--- src/rtl/keypad_scanner_pkg.sv ---
// keypad_scanner_pkg: key map, FSM state type and candidate encoding shared by the keypad scanner.
package keypad_scanner_pkg;
  typedef enum logic [1:0] {IDLE, PRESS_DB, HELD, REL_DB} state_t;
  localparam logic [4:0] CAND_NONE = 5'b10000;
  localparam logic [3:0] KEY_MAP [16] = '{
    4'h1, 4'h2, 4'h3, 4'hA,
    4'h4, 4'h5, 4'h6, 4'hB,
    4'h7, 4'h8, 4'h9, 4'hC,
    4'h0, 4'hF, 4'hE, 4'hD
  };
endpackage

--- src/rtl/keypad_scanner_tick.sv ---
// scan_tick: terminal-count tick generator, one pulse every SCAN_TICKS cycles.
module scan_tick #(
  parameter int SCAN_TICKS = 100_000
) (
  input  logic clk,
  input  logic reset,
  output logic tick
);
  localparam int W = $clog2(SCAN_TICKS);
  logic [W-1:0] cnt;
  assign tick = cnt == W'(SCAN_TICKS - 1);
  always_ff @(posedge clk or negedge reset)
    if (!reset) cnt <= '0;
    else cnt <= tick ? '0 : cnt + 1'b1;
endmodule

--- src/rtl/keypad_scanner.sv ---
// keypad_scanner: 4x4 matrix keypad scanner with frame-based debounce, one hex code per press.
module keypad_scanner
  import keypad_scanner_pkg::*;
#(
  parameter int SCAN_TICKS      = 100_000,
  parameter int DEBOUNCE_FRAMES = 4
) (
  input  logic       clk,
  input  logic       reset,
  input  logic [3:0] row,
  output logic [3:0] col,
  output logic [3:0] key_code,
  output logic       key_valid,
  output logic       key_down
);
  localparam logic [3:0] DB = 4'(DEBOUNCE_FRAMES);
  logic [3:0] row_meta, row_sync;
  logic tick, frame_end, accept;
  logic [1:0] c;
  logic [15:0] frame, frame_next;
  logic [4:0] cand;
  logic [3:0] cnt, cnt_n, cnt_inc, lat, lat_n;
  state_t state, state_n;

  scan_tick #(.SCAN_TICKS(SCAN_TICKS)) u_tick (.clk(clk), .reset(reset), .tick(tick));

  assign col = ~(4'b0001 << c);
  assign frame_end = tick && c == 2'd3;
  assign key_down = state == HELD || state == REL_DB;
  assign cnt_inc = cnt == 4'hF ? cnt : cnt + 4'd1;

  // the candidate must include the column being sampled on this tick
  always_comb begin
    frame_next = frame;
    for (int r = 0; r < 4; r++) frame_next[{2'(r), c}] = ~row_sync[r];
  end

  always_comb begin
    cand = CAND_NONE;
    for (int i = 15; i >= 0; i--) if (frame_next[i]) cand = {1'b0, 4'(i)};
  end

  always_ff @(posedge clk or negedge reset)
    if (!reset) begin
      row_meta <= '1;
      row_sync <= '1;
      c <= '0;
      frame <= '0;
    end else begin
      row_meta <= row;
      row_sync <= row_meta;
      if (tick) begin
        frame <= frame_next;
        c <= c + 2'd1;
      end
    end

  always_comb begin
    state_n = state;
    cnt_n = cnt;
    lat_n = lat;
    accept = 1'b0;
    if (frame_end)
      case (state)
        IDLE:
          if (!cand[4]) begin
            lat_n = cand[3:0];
            cnt_n = 4'd1;
            accept = DB == 4'd1;
            state_n = DB == 4'd1 ? HELD : PRESS_DB;
          end
        PRESS_DB:
          if (cand[4]) begin
            state_n = IDLE;
            cnt_n = '0;
          end else if (cand[3:0] == lat) begin
            cnt_n = cnt_inc;
            if (cnt_inc >= DB) begin
              state_n = HELD;
              accept = 1'b1;
            end
          end else begin
            lat_n = cand[3:0];
            cnt_n = 4'd1;
          end
        HELD:
          if (cand[4]) begin
            state_n = DB == 4'd1 ? IDLE : REL_DB;
            cnt_n = DB == 4'd1 ? 4'd0 : 4'd1;
          end
        REL_DB:
          if (cand[4]) begin
            cnt_n = cnt_inc >= DB ? 4'd0 : cnt_inc;
            state_n = cnt_inc >= DB ? IDLE : REL_DB;
          end else begin
            state_n = HELD;
            cnt_n = '0;
          end
      endcase
  end

  always_ff @(posedge clk or negedge reset)
    if (!reset) begin
      state <= IDLE;
      cnt <= '0;
      lat <= '0;
      key_valid <= 1'b0;
      key_code <= '0;
    end else begin
      state <= state_n;
      cnt <= cnt_n;
      lat <= lat_n;
      key_valid <= accept;
      key_code <= accept ? KEY_MAP[lat_n] : key_code;
    end
endmodule

--- config.mk ---
export PLATFORM = asap7
export DESIGN_NAME = keypad_scanner
export DESIGN_NICKNAME = d
export VERILOG_FILES = /design/src/rtl/keypad_scanner_pkg.sv /design/src/rtl/keypad_scanner_tick.sv /design/src/rtl/keypad_scanner.sv
export SDC_FILE = /design/constraint.sdc
export NUM_CORES = 1
export LEC_CHECK = 0
export BUFFER_PORTS_ARGS = -buffer_cell BUFx2_ASAP7_75t_R
export CAP_MARGIN = 0
export CORE_MARGIN = 2.5
export CORE_UTILIZATION = 40
export CORNER = TC
export DETAILED_ROUTE_END_ITERATION = 8
export HOLD_SLACK_MARGIN = 6.0
export PLACE_DENSITY = 0.66
export SLEW_MARGIN = 10
export SYNTH_ARGS = -nofsm -noshare
export SYNTH_HDL_FRONTEND = slang
export SYNTH_SLANG_ARGS = --single-unit
--- constraint.sdc ---
# times in ps, capacitances in fF
create_clock -name clk -period 500 [get_ports clk]
set_input_delay 150 -clock clk [delete_from_list [all_inputs] [get_ports clk]]
set_output_delay 150 -clock clk [all_outputs]
set_load 2 [all_outputs]
==> results of run 1 <==
[kinds of logic (layout without fill, tap and decap cells)]
group                     after synthesis  count (layout)  share of synthesized area [%]
AOI/OAI and AO/OA                     119             119                           25.4
xor gates and xnor gates               13              13                           3.83
buffers and inverters                  49              75                           4.66
DFF                                    58              58                           40.1
other                                   1              58                         0.0798
and+or+nand+nor                       154             154                           25.9
[cell usage after synthesis (11+ instances only)]
library cell / count / area (µm²)
AND2x2_ASAP7_75t_R: 30 / 2.62
AND3x1_ASAP7_75t_R: 25 / 2.19
AO21x1_ASAP7_75t_R: 32 / 2.80
AOI21x1_ASAP7_75t_R: 11 / 1.28
DFFASRHQNx1_ASAP7_75t_R: 58 / 22.0
INVx1_ASAP7_75t_R: 35 / 1.53
NAND2x1_ASAP7_75t_R: 23 / 2.01
NOR2x1_ASAP7_75t_R: 24 / 2.10
OA21x2_ASAP7_75t_R: 24 / 2.45
OAI21x1_ASAP7_75t_R: 14 / 1.63
OR2x2_ASAP7_75t_R: 13 / 1.14
OR3x1_ASAP7_75t_R: 20 / 1.75
[flip-flops by register name (all words and copies together), names as in the netlist]
| signal | cells |
|---|---|
| u_tick.cnt | 17 |
| frame | 16 |
| lat | 4 |
| cnt | 4 |
| key_code | 4 |
| row_sync | 4 |
| c | 2 |
| key_valid | 1 |
| state | 2 |
| row_meta | 4 |
[routing by layer]
layer | global-route usage (%) | part of all wire [%] | vias up
M1 | - | - | 1487
M2 | 10.7 | 42 | 2145
M3 | 8.90 | 49 | 155
M4 | 2.11 | 8.0 | 14
M5 | 0.904 | 1.0 | 2
M6 | 0 | 0 | 2
M7 | 0 | 0 | -
[power groups by stage]
stage	logic, W	clock network (W)	registers, W
3_3_place_gp	0.0000158	0	0.0000851
4_1_cts	0.0000159	0.000115	0.0000827
3_5_place_dp	0.0000159	0	0.0000851
5_1_grt	0.0000172	0.000120	0.0000827
6_report	0.0000159	0.000112	0.0000827
2_1_floorplan	0.0000114	0	0.0000849
[final cells by class]
class	instances	area, µm²
Tap cell	84	2.45
Inverter	38	1.72
Multi-Input combinational cell	286	30.2
Fill cell	664	69.9
Clock inverter	3	0.233
Clock buffer	13	1.57
Timing Repair Buffer	21	1.62
Tie cell	58	2.54
Sequential cell	58	22.0
[metrics by stage]
| step | hold WS [ps] | util (%) |
|---|---|---|
| 6_report | 43.9 | 47.1 |
| 5_1_grt | 45.8 | 47.1 |
| 4_1_cts | 44.7 | 47.1 |
| 3_5_place_dp | 47.6 | 45.8 |
| 3_3_place_gp | 46.7 | 45.8 |
| 2_1_floorplan | 46.6 | - |
[path summary, 6_finish.rpt]
kind	cells after the start	to	slack, ps
max in group asynchronous	2	cnt[3]$_DFFE_PN0P_	281
max reg2reg	9	key_code[1]$_DFFE_PN0P_	62
max	3	col[1]	60
min	1	row_sync[0]$_DFF_PN1_	44
min in group asynchronous	1	frame[11]$_DFFE_PN0P_	114
min reg2reg	1	row_sync[0]$_DFF_PN1_	44
==> summary.md, run 1 <==
| Metric | Value |
|---|---|
| Amount of wire on M4 after detailed routing | around 84 µm |
| Vert. Die Dim | roughly 17 µm |
| Avg WL per Cell | roughly 1.9 µm |
| Yosys Warn Count | 1 |
| Maximum net fanout on the critical path | 19 |
| ANT nets after route | 0 |
| Cell family with most CP delay | buffers and inverters |
| Layout Cells excl Fill | roughly 560 |
| Initial core utilization | approximately two fifths |
| Num rows | 42 |
| Kind of capture point of the worst setup path | primary output |
| Time the worst path needs with I/O delays and setup | between 400 and 500 ps |
| Layout overhead on the synthesized area | 13.8% |
| Number of DRC markers in iteration 0 | 135 |
| Switching power of the nets | between 0.00006 and 0.00007 W |
| DIE AREA | 279 µm² |
| Post-placement cell count | 545 |
| Reg clk slew, reported paths | between 20 and 25 ps |
| Worst stage delay on the critical path | 73 ps |
| Hold buffer count at CTS | 0 |
| Global placement routability congestion | approximately 0.55 |
| Share of layout cells above drive strength 1 | approximately 28% |
| Clk sink count | between 50 and 60 |
| Hold path start | row_meta[0]$_DFF_PN1_ |
| Start of the worst register-to-register path | c[0]$_DFFE_PN0P_ |
| Number of global-route vias before repair | 3481 |
| WP buf/inv | 2 |
| Detailed-placement wirelength estimate | roughly 790 µm |
| DRT Pass-1 Iters | 4 |
| Mapped Avg Cell Area | approximately 0.14 µm² |
| Die Width | roughly 17 µm |
| Power per standard cell area | around 3400 mW/mm² |
| Worst clock skew | a little over 4 ps |
| Number of distinct library cell variants in the gate-level netlist after synthesis | 39 |
| Asr flop ratio synth | between 90% and 100% |
| Post-CTS resize count | 0 |
| Minimum setup slack after placement | just under 70 ps |
| Sw Share | between 30% and 40% |
| Global-route wire length before repair | 1710 µm |
| Dominant register cell in the synthesized netlist | DFFASRHQNx1_ASAP7_75t_R |
| Number of nets in the layout | about 480 |
| ANT cells | 0 |
| Post-Syn Area | between 50 and 60 µm² |
| RSZ-0062 raised after global routing | no |
| M2 routed wirelength after detailed routing | around 450 µm |
| Fraction of power consumed by sequential logic | around two fifths |
| Fin worst setup slack | slightly above 60 ps |
| Worst Setup Path Type | reg -> out |
| Overall track demand over capacity in global routing | 4.65% |
| CTS Root Buffer Type | BUFx4_ASAP7_75t_R |
| Final hold viol count | 0 |
| Critical path, cell by cell | INVx1 > NAND2x1 > BUFx2 |
| Post CTS Setup Buffer Count | 0 |
| Synthesized netlist cell count | about 400 |
| Leading cell types in the layout, fill and taps excluded | DFFASRHQNx1_ASAP7_75t_R, TIEHIx1_ASAP7_75t_R, INVx1_ASAP7_75t_R, AO21x1_ASAP7_75t_R, AND2x2_ASAP7_75t_R |
| Peak ir drop on the vdd network | ~1.6 mV |
| Clock latency on the worst-skew pair | about 63 ps |
| Standard cell core area | approximately 130 µm² |
| Critical path's slowest cell | INVx1_ASAP7_75t_R |
| Number of design rule violations left after detail routing | 0 |
| Sequential fraction of the synthesis area | 40.1% |
| Required time worst endpoint | about 350 ps |
| Proportion of power drawn by combinational gates | between 7 and 8% |
| H-tree depth | 3 |
| Setup-violating endpoint count in the final report | 0 |
| Max-capacitance violation count | 0 |
| Routed length on M3 | 512 µm |
| Critical Path Start | c[0]$_DFFE_PN0P_ |
| Placement Cell Area | between 60 and 70 µm² |
| Outcome | completed |
| GRT overflow | 0 |
| Class of the most critical hold timing path | reg -> reg |
| Internal power contribution | about 0.00015 W |
| Worst-Margin Slew | 200 ps |
| Crit path launch type | register |
| Worst EP arrival | 290 ps |
| Pins Over Slew Limit | 0 |
| # port buffers | 15 |
| Peak Freq | 2270 MHz |
| Setup TNS Final | 0 ps |
| Clock Path Buffers | 2 |
| Overall power consumption | 0.000211 W |
| Pin count of the biggest net entering global routing | 39 |
| CTS tree | built |
| Total via count in the routed design | 3805 |
| Total wire length | around 1100 µm |
| Leakage | ~51 nW |
| Per-cell via count in the routed design | 6.78 |
| Relative max-transition margin | between 30% and 40% |
| Synthesis-stage register bit count | just under 60 |
| Clock buffer count from CTS | 9 |
| Portion of the clock cycle consumed by the worst path in the final layout | between 80% and 90% |
| Layout Cell Area excl Fill | a little over 60 µm² |
| Clk network pwr share | a little over half |
| Top-Level Pins | 16 |
(Power assumes the default switching activity.)
==> run 2, diff against run 1 <==
--- a/config.mk
+++ b/config.mk
@@ -5,6 +5,7 @@
 export SDC_FILE = /design/constraint.sdc
 export NUM_CORES = 1
 export LEC_CHECK = 0
+export ABC_AREA = 1
 export BUFFER_PORTS_ARGS = -buffer_cell BUFx2_ASAP7_75t_R
 export CAP_MARGIN = 0
 export CORE_MARGIN = 2.5
==> run 2 against run 1 <==
Critical path type is now reg -> reg. Flip-flop and latch count is the same. Worst setup slack lost 38 ps. Clock skew about the same.
==> summary.md, run 2 <==
| Metric | Value |
|---|---|
| Num rows | 41 (-2.4%) |
| Pin count of the biggest net entering global routing | 41 (+5.1%) |
| Critical path, cell by cell | INVx6 > NAND2x2 > NAND2x2 > OAI21x1 > NAND2x2 > NOR2x2 > AND3x2 > INVx1 > AO21x1 > XOR2x2 > NOR2x1 > NAND2x1 > AOI21x1 > NAND3x2 > NOR2x1 > NOR2x2 |
| Number of DRC markers in iteration 0 | 61 (-55%) |
| Yosys Warn Count | 1 (unchanged) |
| # port buffers | 15 (unchanged) |
| Post-Syn Area | 53.1 µm² (-3.1%) |
| Worst stage delay on the critical path | 100 ps (+26 ps) |
| Number of global-route vias before repair | 3164 (-9.1%) |
| Setup-violating endpoint count in the final report | 0 (unchanged) |
| Hold buffer count at CTS | 0 (unchanged) |
| Combinational family with the most area after synthesis | simple AND/OR/NAND/NOR gates |
| Portion of the clock cycle consumed by the worst path in the final layout | 95.5% (+7.6 points) |
| Regs by FF count | u_tick.cnt (17), frame (16) |
| Peak ir drop on the vdd network | 1.31 mV (-17%) |
| Synthesized netlist cell count | 385 (-2.3%) |
| Top-Level Pins | 16 (unchanged) |
| Mapped Avg Cell Area | 0.138 µm² (-0.85%) |
| Power per standard cell area | 3580 mW/mm² (+5.9%) |
| Total wire length | 865 µm (-18%) |
| Simple-gate area share of the yosys netlist | 25.0% (-0.84 points) |
| Clock buffer count from CTS | 9 (unchanged) |
| Leading cell types in the layout, fill and taps excluded | INVx1_ASAP7_75t_R, DFFASRHQNx1_ASAP7_75t_R, TIEHIx1_ASAP7_75t_R, NOR2x1_ASAP7_75t_R, AO21x1_ASAP7_75t_R |
| Per-cell via count in the routed design | 6.05 (-11%) |
| ANT cells | 0 (unchanged) |
| Detailed-placement wirelength estimate | 674 µm (-15%) |
| Sequential fraction of the synthesis area | 41.4% (+1.3 points) |
| Worst-Margin Slew | 204 ps (+3.75 ps) |
| Post-CTS resize count | 0 (unchanged) |
| Cell with the most instances after synthesis | INVx1_ASAP7_75t_R |
| Number of design rule violations left after detail routing | 0 (unchanged) |
| Number of distinct library cell variants in the gate-level netlist after synthesis | 34 (-13%) |
| Yosys top cell by area | DFFASRHQNx1_ASAP7_75t_R |
| Clock Path Buffers | 2 (unchanged) |
| Kind of capture point of the worst setup path | register |
| Post-synthesis compound-gate area fraction | 20.3% (-5.1 points) |
| Layout overhead on the synthesized area | 14.3% |
| Clk network pwr share | 56.0% (+2.8 points) |
| Pins Over Slew Limit | 0 (unchanged) |
| Clock latency on the worst-skew pair | 62 ps (-2 ps) |
| Internal power contribution | 0.000157 W (+7.4%) |
| DIE AREA | 273 µm² (-2.2%) |
| Most frequent cells after synthesis | INVx1_ASAP7_75t_R, DFFASRHQNx1_ASAP7_75t_R, NOR2x1_ASAP7_75t_R |
| Worst EP arrival | 521 ps (+232 ps) |
| Fraction of power consumed by sequential logic | 38.0% (-1.2 points) |
| Flop-to-flop setup slack | 23 ps (-39 ps) |
| Xor and xnor fraction of the mapped netlist area | 4.86% (+1.0 points) |
| Number of nets in the layout | 473 (-1.0%) |
| Total via count in the routed design | 3352 (-12%) |
| Max FFs per register | 17 (unchanged) |
| Sw Share | 27.8% (-2.9 points) |
| Maximum net fanout on the critical path | 9 (-10) |
| Worst clock skew | 4.04 ps (-0.0231 ps) |
| Class of the most critical hold timing path | reg -> reg |
| Outcome | completed |
| Post CTS Setup Buffer Count | 0 (unchanged) |
| End-of-flow core utilization | 47.9% (+0.76 points) |
| Synthesized-area fraction occupied by adder cells | 0.247% (+0.25 points) |
| Relative max-transition margin | 36.2% (-1.2 points) |
| Peak Freq | 2090 MHz (-7.9%) |
| Global placement routability congestion | 0.539 (-1.8%) |
| DRT Pass-1 Iters | 3 (-1) |
| CTS Root Buffer Type | BUFx4_ASAP7_75t_R |
| Overall power consumption | 0.000217 W (+3.1%) |
| Vert. Die Dim | 16.5 µm (-1.1%) |
| GRT overflow | 0 (unchanged) |
| Standard cell core area | 127 µm² (-4.2%) |
| Most frequent CP cell | NAND2x2_ASAP7_75t_R |
| Most frequent standard cell in the layout excluding fill and tap cells | INVx1_ASAP7_75t_R |
| Overall track demand over capacity in global routing | 4.21% (-0.44 points) |
| Biggest area contributors in the synthesized netlist | DFFASRHQNx1_ASAP7_75t_R, OAI21x1_ASAP7_75t_R, NOR2x1_ASAP7_75t_R, AO21x1_ASAP7_75t_R, INVx1_ASAP7_75t_R |
| Initial core utilization | 41.9% (+0.47 points) |
| Post-placement cell count | 538 (-1.3%) |
| Asr flop ratio synth | 100% (unchanged) |
| Crit path launch type | register |
| Reg clk slew, reported paths | 21 ps (about the same) |
| Setup TNS Final | 0 ps (unchanged) |
| Share of layout cells above drive strength 1 | 21.2% (-7.1 points) |
| Fill cell count | 687 (+3.5%) |
| CTS tree | built |
| Critical path's slowest cell | DFFASRHQNx1_ASAP7_75t_R |
| Synthesis-stage register bit count | 58 (unchanged) |
| Required time worst endpoint | 544 ps (+194 ps) |
| Leakage | 49.1 nW (-3.8%) |
| H-tree depth | 3 (unchanged) |
| Top-area cell type share of the netlist area | 41.4% (+1.3 points) |
| Global-route wire length before repair | 1480 µm (-14%) |
| Max-capacitance violation count | 0 (unchanged) |
| Avg WL per Cell | 1.56 µm (-17%) |
| Final hold viol count | 0 (unchanged) |
| Time the worst path needs with I/O delays and setup | 477 ps (+37.8 ps) |
| Clk sink count | 58 (unchanged) |
| Worst Setup Path Type | reg -> reg |
| Register ranked first by flip-flop count | u_tick.cnt |
| ANT nets after route | 0 (unchanged) |
| Dominant register cell in the synthesized netlist | DFFASRHQNx1_ASAP7_75t_R |
| Layout Cells excl Fill | 554 (-1.2%) |
| Switching power of the nets | 0.0000603 W (-6.7%) |
| Proportion of power drawn by combinational gates | 6.0% (-1.6 points) |
| Die Width | 16.5 µm (-1.1%) |
| RSZ-0062 raised after global routing | no |
==> run 2: cell types whose count changed in the layout (fill, tap and decap cells not counted), sizes merged, moves of 13 or more <==
cell and change:
OR2 -13, AND2 -17, NOR2 +19, OR3 -16
OAI21 +16, INV +32
==> run 2: power groups by stage <==
stage | clock [W] | sequential (W) | combinational, W
floorplan | 0 | 0.0000845 | 0.00000925
global placement | 0 | 0.0000850 | 0.0000129
detailed placement | 0 | 0.0000850 | 0.0000131
CTS | 0.000124 | 0.0000826 | 0.0000131
global route | 0.000129 | 0.0000826 | 0.0000142
finish | 0.000122 | 0.0000826 | 0.0000131
==> run 2: layout make-up <==
type                            instances  area (µm²)  area share (%)
Multi-Input combinational cell        247        26.8            44.2
Sequential cell                        58        22.0            36.2
Inverter                               73        3.44            5.67
Tie cell                               58        2.54            4.18
Tap cell                               82        2.39            3.94
Clock buffer                           16        2.00            3.29
Timing Repair Buffer                   20        1.53            2.52
==> run 2: path summary, 6_finish.rpt <==
kind                                        from                       to  cells after the start
setup / recovery                c[1]$_DFFE_PN0P_  key_code[3]$_DFFE_PN0P_                     16
hold / removal             row_meta[1]$_DFF_PN1_    row_sync[1]$_DFF_PN1_                      1
setup reg to reg                c[1]$_DFFE_PN0P_  key_code[3]$_DFFE_PN0P_                     16
hold reg to reg            row_meta[1]$_DFF_PN1_    row_sync[1]$_DFF_PN1_                      1
max in group asynchronous                  reset      key_valid$_DFF_PN0_                      2
min in group asynchronous                  reset     frame[8]$_DFFE_PN0P_                      1
==> run 2: kinds of logic (layout without fill, tap and decap cells) <==
logic type | after synthesis | in the layout
AND/OR/NAND/NOR | 128 | 128
other | 1 | 58
adder cells (fa/ha/maj) | 1 | 1
XOR/XNOR | 16 | 16
buffers and inverters | 79 | 109
AO/OA/AOI/OAI | 102 | 102
flip-flops | 58 | 58
==> run 2: through the flow <==
step	hold slack (ps)	area (µm²)	worst slack, ps
2_1_floorplan	46.6	55.6	64.2
3_3_place_gp	46.8	58.7	37.9
3_5_place_dp	47.3	58.7	27.3
4_1_cts	44.4	60.7	22.5
5_1_grt	44.7	60.7	3.10
6_report	43.8	60.7	22.6
==> run 2: critical path, delay by kind of cell (launching register included) <==
family                 cells  cell delay (ps)
XOR/XNOR                   1               36
AND/OR/NAND/NOR           10              217
AO/OA/AOI/OAI              3               67
flip-flops                 1              100
buffers and inverters      2               33
==> run 2: routing by layer <==
layer | up-vias | wire, µm | part of all wire, % | GRT usage [%]
M4 | 24 | 51 | 5.9 | 1.57
M3 | 101 | 450 | 52 | 8.47
M5 | 0 | 22 | 2.5 | 1.31
M7 | - | 0 | 0 | 0
M1 | 1341 | - | - | -
M6 | 0 | 0 | 0 | 0
M2 | 1886 | 341 | 39 | 9.12
==> run 3, diff against run 2 <==
--- a/config.mk
+++ b/config.mk
@@ -6,7 +6,7 @@
 export NUM_CORES = 1
 export LEC_CHECK = 0
 export ABC_AREA = 1
-export BUFFER_PORTS_ARGS = -buffer_cell BUFx2_ASAP7_75t_R
+export BUFFER_PORTS_ARGS = -buffer_cell BUFx3_ASAP7_75t_R
 export CAP_MARGIN = 0
 export CORE_MARGIN = 2.5
 export CORE_UTILIZATION = 40
==> run 3 against run 2 <==
Utilization up 0.14 points. Die area is the same. Clock-buffer cell count shrank 1. Register-to-register slack better by 4 ps. Cell area increased by 0.29%. Worst setup slack improved by 4.3 ps. Sequential share of layout area shrank 0.10 points. Global-route usage about the same. Clock skew about the same. Hold slack lost 1.4 ps. Highest routed layer unchanged.
==> summary.md, run 3 (synthesized netlist as in run 2, its figures left out) <==
| Metric | Value |
|---|---|
| Outcome | completed |
| Clock Path Buffers | 2 (unchanged) |
| Layout Cell Area excl Fill | 60.9 µm² (+0.29%) |
| Layout overhead on the synthesized area | 14.6% |
| Number of global-route vias before repair | 3167 (+0.095%) |
| Number of design rule violations left after detail routing | 0 (unchanged) |
| Power per standard cell area | 3560 mW/mm² (-0.70%) |
| Reg clk slew, reported paths | 20 ps (about the same) |
| GRT overflow | 0 (unchanged) |
| H-tree depth | 3 (unchanged) |
| DRT Pass-1 Iters | 4 (+1) |
| Initial core utilization | 41.9% (unchanged) |
| Register ranked first by flip-flop count | u_tick.cnt |
| End-of-flow core utilization | 48.0% (+0.14 points) |
| Class of the most critical hold timing path | reg -> reg |
| Required time worst endpoint | 545 ps (about the same) |
| Relative max-transition margin | 39.3% (+3.1 points) |
| Pins Over Slew Limit | 0 (unchanged) |
| Setup TNS Final | 0 ps (unchanged) |
| Capture instance of the worst register-to-register path | key_code[3]$_DFFE_PN0P_ |
| Overall track demand over capacity in global routing | 4.24% (+0.033 points) |
| Peak Freq | 2110 MHz (+0.90%) |
| CTS Root Buffer Type | BUFx4_ASAP7_75t_R |
| Worst EP arrival | 518 ps (-3 ps) |
| Post CTS Setup Buffer Count | 0 (unchanged) |
| Global-route wire length before repair | 1490 µm (+1.1%) |
| RSZ-0062 raised after global routing | no |
| Total wire length | 861 µm (-0.46%) |
| Post-CTS resize count | 0 (unchanged) |
| Start of the worst register-to-register path | c[0]$_DFFE_PN0P_ |
| Share of layout cells above drive strength 1 | 21.0% (-0.17 points) |
| Peak ir drop on the vdd network | 1.27 mV (-2.7%) |
| Total via count in the routed design | 3358 (+0.18%) |
| Placement Cell Area | 58.9 µm² (+0.37%) |
| Depth of the worst register-to-register path | 15 (-1) |
| Portion of the clock cycle consumed by the worst path in the final layout | 94.6% (-0.85 points) |
| Maximum net fanout on the critical path | 8 (-1) |
| Die Width | 16.5 µm (unchanged) |
| Clock buffer count from CTS | 9 (unchanged) |
| Crit path launch type | register |
| Global placement routability congestion | 0.529 (-1.9%) |
| Num rows | 41 (unchanged) |
| # port buffers | 15 (unchanged) |
| Regs by FF count | u_tick.cnt (17), frame (16) |
| Number of nets in the layout | 473 (unchanged) |
| Hold path start | row_meta[3]$_DFF_PN1_ |
| Per-cell via count in the routed design | 6.07 (+0.36%) |
| Fill cell count | 669 (-2.6%) |
| Detailed-placement wirelength estimate | 660 µm (-2.0%) |
| Standard cell core area | 127 µm² (unchanged) |
| Leakage | 50.1 nW (+1.9%) |
| Max-capacitance violation count | 0 (unchanged) |
| Top-Level Pins | 16 (unchanged) |
| Final hold viol count | 0 (unchanged) |
| Most frequent standard cell in the layout excluding fill and tap cells | INVx1_ASAP7_75t_R |
| CTS tree | built |
| ANT nets after route | 0 (unchanged) |
| ANT cells | 0 (unchanged) |
| Worst Setup Path Type | reg -> reg |
| Vert. Die Dim | 16.5 µm (unchanged) |
| Pin count of the biggest net entering global routing | 59 (+44%) |
| Time the worst path needs with I/O delays and setup | 473 ps (-4.25 ps) |
| Hold buffer count at CTS | 0 (unchanged) |
| Overall power consumption | 0.000216 W (-0.41%) |
| DIE AREA | 273 µm² (unchanged) |
| Worst clock skew | 4.03 ps (-0.0115 ps) |
| Flop-to-flop setup slack | 27 ps (+4 ps) |
| Clock latency on the worst-skew pair | 62 ps (about the same) |
| Setup-violating endpoint count in the final report | 0 (unchanged) |
| Max FFs per register | 17 (unchanged) |
| Worst hold path endpoint | row_sync[3]$_DFF_PN1_ |
| Kind of capture point of the worst setup path | register |
| Clk sink count | 58 (unchanged) |
| Number of DRC markers in iteration 0 | 51 (-16%) |
| Hold Path Depth | 1 (unchanged) |
| Leading cell types in the layout, fill and taps excluded | INVx1_ASAP7_75t_R, DFFASRHQNx1_ASAP7_75t_R, TIEHIx1_ASAP7_75t_R, NOR2x1_ASAP7_75t_R, AO21x1_ASAP7_75t_R |
| Avg WL per Cell | 1.56 µm (-0.28%) |
| Worst-Margin Slew | 194 ps (-9.87 ps) |
[run 3: changes by cell type in the layout (fill, tap and decap cells not counted), sizes merged]
| cell | delta |
|---|---|
| BUF | -1 |
[run 3: power by group]
part	total [W]	internal [W]	leakage [nW]	switching [W]
clock	0.000121	0.0000723	2.54	0.0000483
sequential	0.0000827	0.0000815	8.66	0.00000112
combinational	0.0000131	0.00000298	38.9	0.0000101
[run 3: worst max path at each step]
stage	start	to	slack, ps	cells past startpoint
floorplan	c[1]$_DFFE_PN0P_	key_code[2]$_DFFE_PN0P_	64	16
global placement	c[0]$_DFFE_PN0P_	key_code[2]$_DFFE_PN0P_	38	14
detailed placement	c[1]$_DFFE_PN0P_	key_code[2]$_DFFE_PN0P_	28	16
CTS	c[1]$_DFFE_PN0P_	key_code[3]$_DFFE_PN0P_	27	16
global route	c[1]$_DFFE_PN0P_	key_code[3]$_DFFE_PN0P_	4	16
finish	c[0]$_DFFE_PN0P_	key_code[3]$_DFFE_PN0P_	27	15
[run 3: layout make-up]
type                    instances  area [µm²]  share of cell area, %
tie cells                      58        2.54                   4.17
multi-input cells             247        26.8                   44.0
flip-flops and latches         58        22.0                   36.1
well taps                      82        2.39                   3.93
clock buffers                  15        1.95                   3.21
inverters                      73        3.44                   5.65
repair buffers                 20        1.75                   2.87
[run 3: stage by stage]
stage / std cells / setup WS (ps) / hold WS [ps]
after floorplan: 442 / 64.2 / 46.6
final: 553 / 26.8 / 42.4
after CTS: 553 / 27.0 / 42.8
after global placement: 538 / 37.8 / 46.7
after detailed placement: 538 / 28.1 / 47.5
after global routing: 553 / 3.98 / 43.1
[run 3: per-layer routing]
metal	global-route usage, %	share of wire [%]	up-vias	routed length, µm
M4	1.86	6.0	22	52
M5	1.15	2.2	0	19
M2	8.75	38	1882	330
M1	-	-	1340	-
M3	8.83	53	114	459
M6	0	0	0	0
M7	0	0	-	0
[run 3: worst max-delay path: stages, from the launching register on]
cell and delay [ps]:
DFFASRHQNx1_ASAP7_75t_R 96, INVx8_ASAP7_75t_R 22, NAND2x2_ASAP7_75t_R 33, NAND2x1_ASAP7_75t_R 15, OA21x2_ASAP7_75t_R 26, NOR2x1_ASAP7_75t_R 23, AND3x2_ASAP7_75t_R 38, INVx1_ASAP7_75t_R 10
AO21x1_ASAP7_75t_R 27, XOR2x2_ASAP7_75t_R 35, NOR2x1_ASAP7_75t_R 10, NAND2x1_ASAP7_75t_R 16, AOI21x1_ASAP7_75t_R 24, NAND3x2_ASAP7_75t_R 37, NOR2x1_ASAP7_75t_R 25, NOR2x2_ASAP7_75t_R 13
